**src/rtl/register_writeback_arbiter.sv**
```systemverilog
// Arbitrates the ALU and load writeback requesters onto the single register-file write port
// and tracks which destination registers still have an outstanding write.
module register_writeback_arbiter #(
    parameter int unsigned ADDR_W       = 5,
    parameter int unsigned DATA_W       = 64,
    parameter int unsigned ZERO_REG     = 31,
    parameter int unsigned STARVE_LIMIT = 3
) (
    input  logic              clk,
    input  logic              reset,
    input  logic              aluValid,
    input  logic [ADDR_W-1:0] aluAddress,
    input  logic [DATA_W-1:0] aluData,
    output logic              aluReady,
    input  logic              memValid,
    input  logic [ADDR_W-1:0] memAddress,
    input  logic [DATA_W-1:0] memData,
    output logic              memReady,
    input  logic              issueValid,
    input  logic [ADDR_W-1:0] issueAddress,
    input  logic [ADDR_W-1:0] readAddress1,
    input  logic [ADDR_W-1:0] readAddress2,
    output logic              hazard1,
    output logic              hazard2,
    output logic              regWrite,
    output logic [ADDR_W-1:0] writeAddress,
    output logic [DATA_W-1:0] writeData
);

    localparam int unsigned       NumRegs   = 1 << ADDR_W;
    localparam logic [ADDR_W-1:0] ZeroAddr  = ADDR_W'(ZERO_REG);
    localparam logic [3:0]        StarveMax = 4'(STARVE_LIMIT);

    logic [3:0]         r_starve;
    logic [3:0]         w_starve_next;
    logic [NumRegs-1:0] r_pending;
    logic [NumRegs-1:0] w_pending_next;
    logic               r_reg_write;
    logic [ADDR_W-1:0]  r_write_addr;
    logic [DATA_W-1:0]  r_write_data;

    logic               w_alu_win;
    logic               w_mem_win;
    logic               w_alu_hs;
    logic               w_mem_hs;
    logic               w_write_en;
    logic [ADDR_W-1:0]  w_win_addr;
    logic [DATA_W-1:0]  w_win_data;

    // MEM has fixed priority unless the ALU has lost STARVE_LIMIT cycles in a row.
    always_comb begin
        w_alu_win  = aluValid && (!memValid || (r_starve == StarveMax));
        w_mem_win  = memValid && !w_alu_win;
        w_alu_hs   = w_alu_win && !reset;
        w_mem_hs   = w_mem_win && !reset;
        w_win_addr = w_alu_hs ? aluAddress : memAddress;
        w_win_data = w_alu_hs ? aluData : memData;
        w_write_en = (w_alu_hs || w_mem_hs) && (w_win_addr != ZeroAddr);
    end

    always_comb begin
        w_starve_next = r_starve;
        if (!aluValid || w_alu_hs) begin
            w_starve_next = 4'd0;
        end else if (w_mem_win && (r_starve != StarveMax)) begin
            w_starve_next = 4'(r_starve + 4'd1);
        end
    end

    // Clear first so a same-edge issue to the retiring address keeps the bit set.
    always_comb begin
        w_pending_next = r_pending;
        if (r_reg_write) begin
            w_pending_next[r_write_addr] = 1'b0;
        end
        if (issueValid && (issueAddress != ZeroAddr)) begin
            w_pending_next[issueAddress] = 1'b1;
        end
    end

    always_ff @(posedge clk or posedge reset) begin
        if (reset) begin
            r_starve     <= 4'd0;
            r_pending    <= '0;
            r_reg_write  <= 1'b0;
            r_write_addr <= '0;
            r_write_data <= '0;
        end else begin
            r_starve    <= w_starve_next;
            r_pending   <= w_pending_next;
            r_reg_write <= w_write_en;
            if (w_write_en) begin
                r_write_addr <= w_win_addr;
                r_write_data <= w_win_data;
            end
        end
    end

    assign aluReady     = w_alu_hs;
    assign memReady     = w_mem_hs;
    assign regWrite     = r_reg_write;
    assign writeAddress = r_write_addr;
    assign writeData    = r_write_data;
    assign hazard1      = r_pending[readAddress1] && (readAddress1 != ZeroAddr);
    assign hazard2      = r_pending[readAddress2] && (readAddress2 != ZeroAddr);

endmodule

```
**config.mk**
```make
export PLATFORM = ihp-sg13g2
export DESIGN_NAME = register_writeback_arbiter
export DESIGN_NICKNAME = d
export VERILOG_FILES = /design/src/rtl/register_writeback_arbiter.sv
export SDC_FILE = /design/constraint.sdc
export NUM_CORES = 1
export LEC_CHECK = 0
export ABC_AREA = 0
export BUFFER_PORTS_ARGS = -buffer_cell sg13g2_buf_4
export CAP_MARGIN = 20
export CORE_MARGIN = 20
export CORE_UTILIZATION = 35
export DETAILED_ROUTE_END_ITERATION = 7
export SYNTH_ARGS = -nofsm -noshare
export SYNTH_HDL_FRONTEND = slang
export SYNTH_SLANG_ARGS = --single-unit
```
**constraint.sdc**
```tcl
create_clock -name clk -period 8.19 [get_ports clk]
set_clock_uncertainty 0.1 [all_clocks]
set_input_delay 1.638 -clock clk [delete_from_list [all_inputs] [get_ports clk]]
set_output_delay 1.638 -clock clk [all_outputs]
set_load 0.03 [all_outputs]
```
# After elaboration in Yosys (flattened, before gate mapping)
# Cells that the tools add are included.
# Widths: inputs -> output; s select.
word_totals:
  rom_bits: 0
  latch_bits: 0
  memories: 0
  input_bits: 158
  reg_bits: 106
  ramBits: 0
  output_inout_bits: 74
  elab_cells: 54
op_classes:
  eq_ne: 6
  bitwise_logic: 3
  n_reduce_logical: 19
  mux: 14
  add_sub_neg: 1
  shifts: 0
  n_lt_le_gt_ge: 6
  multipliers: 0
  n_div: 0
op_table:
  columns: ["cell", "n"]
  rows:
  - ["$mux 32", 2]
  - ["$mux 64", 1]
  - ["$and 32x32->32", 1]
  - ["$not 32->32", 1]
  - ["$or 32x32->32", 1]
  - ["$lt 5x6->1 const B", 4]
  - ["$ne 5x5->1 const B", 4]
  - ["$logic_and 1x1->1", 11]
  - ["$bmux 1 s5", 2]
  - ["$demux 1 s5", 2]
  - ["$ge 5x1->1 const B", 2]
  - ["$mux 4", 2]
  - ["$mux 5", 1]
  - ["$add 4x1->4 const B", 1]
  - ["$eq 4x2->1 const B", 1]
  - ["$logic_not 1->1", 4]
  - ["$mux 1", 4]
  - ["$ne 4x2->1 const B", 1]
  - ["$logic_or 1x1->1", 3]
  - ["$reduce_bool 2->1", 1]

# Logic depth before layout (Yosys ltp)
# Gate-level depths: netlist (run 1).
depth:
  word_depth: 9
  ltp_mapped: 10
  mapped_depth_nobuf: 6

# Worst setup path before layout (run 1)
# Ideal clock, no wire load.
synth_timing:
  path_kind: "input to output"
  from: "input port reset"
  to: "output port aluReady"
  setup_slack_ns: 2.550
  stages: 6
  t_required_ns: 6.452
  t_arrival_ns: 3.902
  cell_sequence: "inv_1 -> nand3_1 -> buf_4 -> buf_16 -> buf_16 -> inv_1"
synth_between:
  elab_chain_len: 2
synth_rtl:
  columns: ["element", "line", "text"]
  rows:
  - ["from (decl)", "10", "input logic reset,"]
  - ["$logic_not 1->1 (no source line)", null, null]
  - ["$logic_and 1x1->1", "54", "w_alu_hs = w_alu_win && !reset;"]
  - ["to (decl)", "14", "output logic aluReady,"]
# Every way passes these cells.

# Worst setup path after layout (run 1)
layout_timing:
  from: "input port readAddress1[0]"
  to: "output port hazard1"
layout_between:
  elab_chain_len: 3
  elab_cells_between_ends: 4
  cone_classes: "eq/ne (1); mux (2); reduce/logical (1)"
layout_rtl:
  columns: ["element", "line", "text"]
  rows:
  - ["from (decl)", "21", "input logic [ADDR_W-1:0] readAddress1,"]
  - ["$bmux 1 s5", "104", "assign hazard1 = r_pending[readAddress1] && (readAddress1 != ZeroAddr);"]
  - ["$mux 1 (not written as such)", "104", null]
  - ["$logic_and 1x1->1 (*)", "104", null]
  - ["to (decl)", "23", "output logic hazard1,"]
# Mark *: on every way between the ends. The rest lies on a longest branch, timed or not. The select of a mux whose other input is x is not followed.

==> flow_metrics.py, run 1 <==
metrics = {
    "run_status": {
        "run_status": "complete, but fails checks",
        "violations_in_the_final_reports": "max-fanout violations",
    },
    "clocking": {
        "cts_buffer_depth": 2,
        "cts_tree": "built",
        "post_cts.repair.setup_buffers": 0,
        "cts.repair.resized": 0,
        "clock_latency_ns": 0.29,
        "clock_sinks": 105,
        "tritoncts.num_buffers": 17,
        "htree_levels": 4,
        "cts_hold_buf": 0,
        "cts_root_buffer": "sg13g2_buf_8",
        "clkSlewWorstSetupHoldPaths_ns": 0.03,
    },
    "layout": {
        "most-common-layout-cells": "sg13g2_buf_4 (231), sg13g2_mux2_1 (143), sg13g2_dfrbpq_1 (105), sg13g2_o21ai_1 (67), sg13g2_buf_1 (44)",
        "final_common_cell": "sg13g2_buf_4",
        "final_layout_size_suffix_gt1_share_pct": 35.1,
        "antenna_cells": 0,
        "postLayoutCellArea_mm2": 0.0142,
        "layoutNonFillerInstCount": 715,
        "areaGrowthSynthToFinish_pct": 40.0,
        "number_of_nets_in_the_final_layout": 868,
        "multiInputGateArea_mm2": 0.00452,
        "register_area_mm2": 0.00514,
        "n_fill_cell": 1553,
        "final_core_density_pct": 50.3,
    },
    "timing": {
        "max_slew.worst_pin.slew_ns": 0.417,
        "timing.final.crit_share_pct": 54.1,
        "drv_fanout": 1,
        "report.final.setup_viol": 0,
        "finalMaxSlewViolations": 0,
        "setup_tns_ns": 0,
        "min_period_ns": 4.43,
        "final-hold-violation-count": 0,
        "grt_setup_unrepaired": "false",
        "fmax_mhz": 226,
        "worst_rel_slew_slack_pct": 83.4,
    },
    "grt": {
        "grtUsagemetal2_pct": 18.1,
        "grt_util_all_layers_pct": 7.63,
        "grt_remaining_overflow": 0,
        "first_pass_grt_wire_length_mm": 37.7,
        "grt_busiest_layer": "Metal2",
        "antenna_found_initial": 0,
        "groute.layer.metal4.usage_pct": 0,
        "grt.metal3_usage_pct": 12.9,
        "grt_max_degree": 17,
        "grt_pass1_vias": 4953,
    },
    "setup_path": {
        "ff2ff_path_depth": 9,
        "worst-r2r-setup-slack_ns": 5.72,
        "cp_data_arrival_time_ns": 2.69,
        "rr_startpoint": "r_starve[0]$_DFFE_PP0P_",
        "worstPathCellList": "buf_4 -> buf_1 -> mux4_1 -> mux4_1 -> nand2b_1 -> nand3_1 -> buf_4",
        "critical_path.slowest_cell": "sg13g2_mux4_1",
        "setup.worst_path.class": "primary input to output port",
        "r2r-end": "writeData[29]$_DFFE_PP0P_",
        "crit_fanout": 6,
        "worstSetupStartpointType": "primary input",
        "critical-path-max-stage-delay_ns": 0.30,
        "cp_endpoint_kind": "output port",
        "cp_data_required_time_ns": 6.45,
    },
    "synth": {
        "synth_area_mm2": 0.0101,
        "netlist-cell-type-count": 29,
        "yosys-top-cells-area": "sg13g2_dfrbpq_1 (51%), sg13g2_mux2_1 (26%), sg13g2_o21ai_1 (6.0%), sg13g2_mux4_1 (5.6%), sg13g2_nand3_1 (1.3%)",
        "syn_area_per_cell_um2": 22.6,
        "ys_seq_elements": 105,
        "syn-instance-count": 448,
        "ys_seq_area_share_pct": 50.8,
        "netlist.top_cell.by_area": "sg13g2_dfrbpq_1",
        "synth_warnings": 1,
        "syn-num-nets": 606,
        "synth.top_cell.area_share_pct": 50.8,
    },
    "worst_hold_path": {
        "min_path_cells": 1,
        "hp-start": "writeData[59]$_DFFE_PP0P_",
        "holdPathEnd": "writeData[59]$_DFFE_PP0P_",
        "holdCritPathClass": "flip-flop to flip-flop",
    },
    "place": {
        "number_of_input_and_output_port_buffers_inserted": 231,
        "place_area_mm2": 0.0134,
        "dp_cells": 691,
        "dp.final_hpwl_mm": 21.7,
        "place_congestion": 0.639,
    },
    "drt": {
        "initialDrtViolationCount": 188,
        "routed_wire_length_per_instance_um": 35.4,
        "drt_pre_antenna_iters": 4,
        "post_drt_via_cell_ratio": 6.19,
        "drtAntennaViolNets": 0,
        "finalWirelength_mm": 25.3,
        "drc": 0,
        "detailroute.via_count": 4424,
    },
    "floorplanning": {
        "top_level_ports": 232,
        "die_width_um": 210,
        "placementRows": 44,
        "fp.dieArea_mm2": 0.0441,
        "tapcell.inserted": 0,
        "fp.dieH_um": 210,
        "floorplan.initialDensity_pct": 35.9,
        "total_core_area_mm2": 0.0282,
    },
    "power_and_ir_drop": {
        "power_density_mw_per_mm2": 125,
        "irDropWorstVdd_mv": 1.04,
        "power.static_leakage_uw": 1.01,
    },
    "job": {
        "max_cap_viol_count": 0,
    },
}
-- sequential cells by signal, summed over array words and instances (netlist names) --
register	count
r_pending	31
r_starve	4
regWrite	1
writeAddress	5
writeData	64
-- worst max-delay path by stage --
stage	cells after the start	end	startpoint	slack, ns
6_report	7	hazard1	readAddress1[0]	3.76
5_1_grt	8	hazard2	readAddress2[0]	3.71
4_1_cts	7	hazard1	readAddress1[0]	3.76
3_5_place_dp	7	hazard1	readAddress1[0]	3.77
3_3_place_gp	8	hazard2	readAddress2[0]	3.78
2_1_floorplan	6	aluReady	reset	2.55
-- stage by stage --
step	worst slack [ns]	hold WS, ns	power [uW]
6_report	3.76	0.220	1770
3_5_place_dp	3.77	0.210	1340
4_1_cts	3.76	0.219	1780
3_3_place_gp	3.78	0.209	1330
5_1_grt	3.71	0.230	1830
2_1_floorplan	2.55	0.178	1140
-- cells in the mapped netlist --
cell type,n
sg13g2_a21oi_1,7
sg13g2_inv_1,6
sg13g2_or2_1,3
sg13g2_mux2_1,143
sg13g2_buf_2,7
sg13g2_nor2_1,6
sg13g2_a221oi_1,1
sg13g2_buf_8,3
sg13g2_nor2b_1,6
sg13g2_dfrbpq_1,105
sg13g2_and3_1,1
sg13g2_nand2_2,1
sg13g2_o21ai_1,67
sg13g2_nor3_1,3
sg13g2_nand3b_1,5
sg13g2_and2_1,2
sg13g2_buf_16,2
sg13g2_nand2_1,10
sg13g2_nand2b_1,9
sg13g2_nand4_1,5
sg13g2_a22oi_1,2
sg13g2_inv_2,1
sg13g2_buf_4,6
sg13g2_nand3_1,14
sg13g2_mux4_1,15
sg13g2_and4_1,2
sg13g2_a21oi_2,1
sg13g2_a21o_1,1
sg13g2_buf_1,14
-- worst max-delay path: cells and delay by family --
family                 cells  cell delay (ns)
buffers and inverters      3             0.43
multiplexers               2             0.50
AND/OR/NAND/NOR            2             0.12
-- cell type report --
type                            count  share of cell area (%)
Inverter                            7                   0.282
Timing Repair Buffer              275                    25.9
Clock inverter                      7                   0.269
Clock buffer                       17                    5.29
Multi-Input combinational cell    304                    31.9
Sequential cell                   105                    36.3
-- cells by family after synthesis --
kind of cell    synth area share, %
compound gates                 7.26
buf+inv                        4.48
flops                          50.8
mux                            31.3
simple gates                   6.15
-- layer usage --
| layer | up-vias | wire, um |
|---|---|---|
| Metal1 | 2280 | - |
| Metal2 | 2054 | 12900 |
| Metal3 | 88 | 11800 |
| Metal4 | 2 | 583 |
| Metal5 | - | 12 |
-- where the power goes --
group          total, uW  switching (uW)  internal [uW]
Combinational        392             179            214
Sequential           937            78.3            858
Clock                439             144            295
Total               1770             400           1370
(Power assumes the default switching activity.)
==> run 2: changes to the inputs <==
--- a/config.mk
+++ b/config.mk
@@ -5,7 +5,7 @@
 export SDC_FILE = /design/constraint.sdc
 export NUM_CORES = 1
 export LEC_CHECK = 0
-export ABC_AREA = 0
+export ABC_AREA = 1
 export BUFFER_PORTS_ARGS = -buffer_cell sg13g2_buf_4
 export CAP_MARGIN = 20
 export CORE_MARGIN = 20
==> constraint.sdc (replaced) <==
create_clock -name clk -period 4.35 [get_ports clk]
set_clock_uncertainty 0.1 [all_clocks]
set_input_delay 0.87 -clock clk [delete_from_list [all_inputs] [get_ports clk]]
set_output_delay 0.87 -clock clk [all_outputs]
set_load 0.03 [all_outputs]
==> flow_metrics.py, run 2 <==
metrics = {
    "run_status": {
        "run_status": "complete, but fails checks",
        "violations_in_the_final_reports": "max-fanout violations",
    },
    "power_and_ir_drop": {
        "combPwrFrac_pct": 22.4,
        "irDropWorstVdd_mv": 4.58,
        "part_of_the_total_power_dissipated_in_the_clock_network_pct": 25.3,
        "power_density_mw_per_mm2": 214,
        "power.switching_uw": 799,
        "power.share.switching_pct": 24.2,
        "seqPwrFrac_pct": 52.4,
        "power.internal_uw": 2500,
        "power.static_leakage_uw": 1.17,
    },
    "synth": {
        "syn-instance-count": 701,
        "synth_area_mm2": 0.0115,
        "ys_seq_area_share_pct": 45.1,
        "postSynth.topFlopCell": "sg13g2_dfrbpq_1",
        "syn-num-nets": 859,
        "synth_warnings": 1,
        "netlist.top_cell.by_area": "sg13g2_dfrbpq_1",
        "synthMostInstantiatedCell": "sg13g2_nand2_2",
        "syn_area_per_cell_um2": 16.4,
        "netlist-cell-type-count": 26,
        "synth.top_cell.area_share_pct": 45.1,
        "yosys-top-cells-area": "sg13g2_dfrbpq_1 (45%), sg13g2_nand2_2 (13%), sg13g2_mux2_1 (10%), sg13g2_nand3_1 (7.6%), sg13g2_o21ai_1 (7.5%)",
        "ys_seq_elements": 106,
        "synth_common_cells": "sg13g2_nand2_2 (133), sg13g2_dfrbpq_1 (106), sg13g2_nand3_1 (97), sg13g2_o21ai_1 (95), sg13g2_mux2_1 (64)",
    },
    "grt": {
        "first_pass_grt_wire_length_mm": 44.5,
        "grt_pass1_vias": 6135,
        "grt_max_degree": 17,
        "grt_remaining_overflow": 0,
        "grt_util_all_layers_pct": 8.28,
        "antenna_found_initial": 0,
    },
    "timing": {
        "final-hold-violation-count": 0,
        "fin_ws_ns": 1.38,
        "fmax_mhz": 337,
        "setup_tns_ns": 0,
        "max_slew.worst_pin.slew_ns": 0.453,
        "fin_worst_hold_slack_ns": 0.180,
        "grt_setup_unrepaired": "false",
        "min_period_ns": 2.97,
        "finalMaxSlewViolations": 0,
        "drv_fanout": 1,
        "timing.final.crit_share_pct": 68.2,
        "worst_rel_slew_slack_pct": 81.9,
        "report.final.setup_viol": 0,
    },
    "floorplanning": {
        "die_width_um": 221,
        "top_level_ports": 232,
        "placementRows": 47,
        "fp.dieArea_mm2": 0.0490,
        "fp.dieH_um": 221,
        "tapcell.inserted": 0,
        "total_core_area_mm2": 0.0321,
        "floorplan.initialDensity_pct": 35.8,
    },
    "drt": {
        "drt_pre_antenna_iters": 4,
        "detailroute.wirelength.metal4_um": 733,
        "metal3_wirelength_mm": 13.8,
        "post_drt_via_cell_ratio": 5.78,
        "finalWirelength_mm": 29.6,
        "drtAntennaViolNets": 0,
        "drc": 0,
        "initialDrtViolationCount": 228,
        "route.layer.metal2.wl_mm": 15.1,
        "routed_wire_length_per_instance_um": 30.3,
        "detailroute.via_count": 5646,
    },
    "setup_path": {
        "critical-path-max-stage-delay_ns": 0.15,
        "worstPathCellList": "buf_4 -> inv_1 -> buf_1 -> buf_1 -> o21ai_1 -> a21oi_1 -> o21ai_1 -> nand4_1 -> nand2_1 -> nand2_1 -> nand2_1 -> buf_4",
        "cp_endpoint_kind": "output port",
        "cp_data_arrival_time_ns": 2.00,
        "crit_fanout": 8,
        "setup.worst_path.class": "primary input to output port",
        "cp_data_required_time_ns": 3.38,
        "crit_buf_inv": 5,
        "critical-path-top-cell-by-count": "sg13g2_nand2_1",
        "cpLargestDelayFamily": "buffers and inverters",
        "critical_path.slowest_cell": "sg13g2_buf_1",
        "worstSetupStartpointType": "primary input",
    },
    "clocking": {
        "clock_sinks": 106,
        "tritoncts.num_buffers": 17,
        "clkSlewWorstSetupHoldPaths_ns": 0.03,
        "cts_root_buffer": "sg13g2_buf_8",
        "cts_tree": "built",
        "htree_levels": 4,
        "cts_hold_buf": 0,
        "cts_buffer_depth": 2,
        "post_cts.repair.setup_buffers": 0,
        "cts.repair.resized": 0,
        "clock_latency_ns": 0.30,
    },
    "layout": {
        "final_common_cell": "sg13g2_buf_4",
        "postLayoutCellArea_mm2": 0.0154,
        "areaGrowthSynthToFinish_pct": 33.9,
        "most-common-layout-cells": "sg13g2_buf_4 (231), sg13g2_nand2_2 (133), sg13g2_dfrbpq_1 (106), sg13g2_nand3_1 (97), sg13g2_o21ai_1 (95)",
        "largest_register_ff_count": 64,
        "final_layout_size_suffix_gt1_share_pct": 39.6,
        "antenna_cells": 0,
        "number_of_nets_in_the_final_layout": 1131,
    },
    "job": {
        "max_cap_viol_count": 0,
    },
    "place": {
        "number_of_input_and_output_port_buffers_inserted": 231,
        "place_area_mm2": 0.0146,
        "dp.final_hpwl_mm": 25.5,
        "dp_worst_setup_slack_ns": 1.40,
        "place_congestion": 0.625,
    },
    "worst_hold_path": {
        "holdCritPathClass": "flip-flop to flip-flop",
    },
}
## run 2: per-layer routing
layer / part of all wire, % / GRT usage (%) / vias up
Metal5: 0 / 0 / -
Metal4: 2.5 / 0.0544 / 0
Metal3: 47 / 13.6 / 119
Metal2: 51 / 20.1 / 2529
Metal1: - / - / 2998
## run 2: final timing paths
| check | from | cells after the start | slack, ns | to |
|---|---|---|---|---|
| setup / recovery | readAddress1[2] | 12 | 1.38 | hazard1 |
| hold / removal | r_pending[31]$_DFF_PP0_ | 2 | 0.18 | r_pending[31]$_DFF_PP0_ |
| setup reg to reg | r_starve[0]$_DFFE_PP0P_ | 14 | 2.04 | writeData[13]$_DFFE_PP0P_ |
| hold reg to reg | r_pending[31]$_DFF_PP0_ | 2 | 0.18 | r_pending[31]$_DFF_PP0_ |
| max in group asynchronous | reset | 7 | 2.38 | regWrite$_DFF_PP0_ |
| min in group asynchronous | reset | 3 | 0.87 | writeData[56]$_DFFE_PP0P_ |
## run 2: power groups by stage
stage,Clock [uW],Sequential (uW),Combinational [uW]
after floorplan,0,1810,332
after global placement,0,1740,738
after detailed placement,0,1740,744
after CTS,850,1730,744
after global routing,885,1750,803
final,833,1730,737
## run 2: cells by family after synthesis
family	Yosys count	share of synthesized area, %
muxes	64	10.1
and+or+nand+nor	306	25.7
buffers and inverters	94	8.59
AOI/OAI and AO/OA	131	10.5
DFF	106	45.1
## run 2: worst register-to-register path: cells and delay by family, from the launching register on
kind	cells	stage delay [ns]
simple gates	6	0.38
mux	1	0.19
buf+inv	7	1.33
flops	1	0.20
## run 2: stage by stage
stage / utilization (%) / std cells / total power [uW]
2_1_floorplan: - / 701 / 2140
3_3_place_gp: 45.5 / 954 / 2470
3_5_place_dp: 45.5 / 954 / 2480
4_1_cts: 48.0 / 977 / 3320
5_1_grt: 48.0 / 977 / 3440
6_report: 48.0 / 977 / 3300
## run 2: area by class of cell
| cell class | count | area (um^2) |
|---|---|---|
| fill | 1916 | 16700 |
| multi-input combinational | 501 | 5330 |
| sequential | 106 | 5190 |
| timing repair buffer | 297 | 3830 |
| clock buffer | 17 | 749 |
| inverter | 50 | 278 |
| clock inverter | 6 | 32.7 |
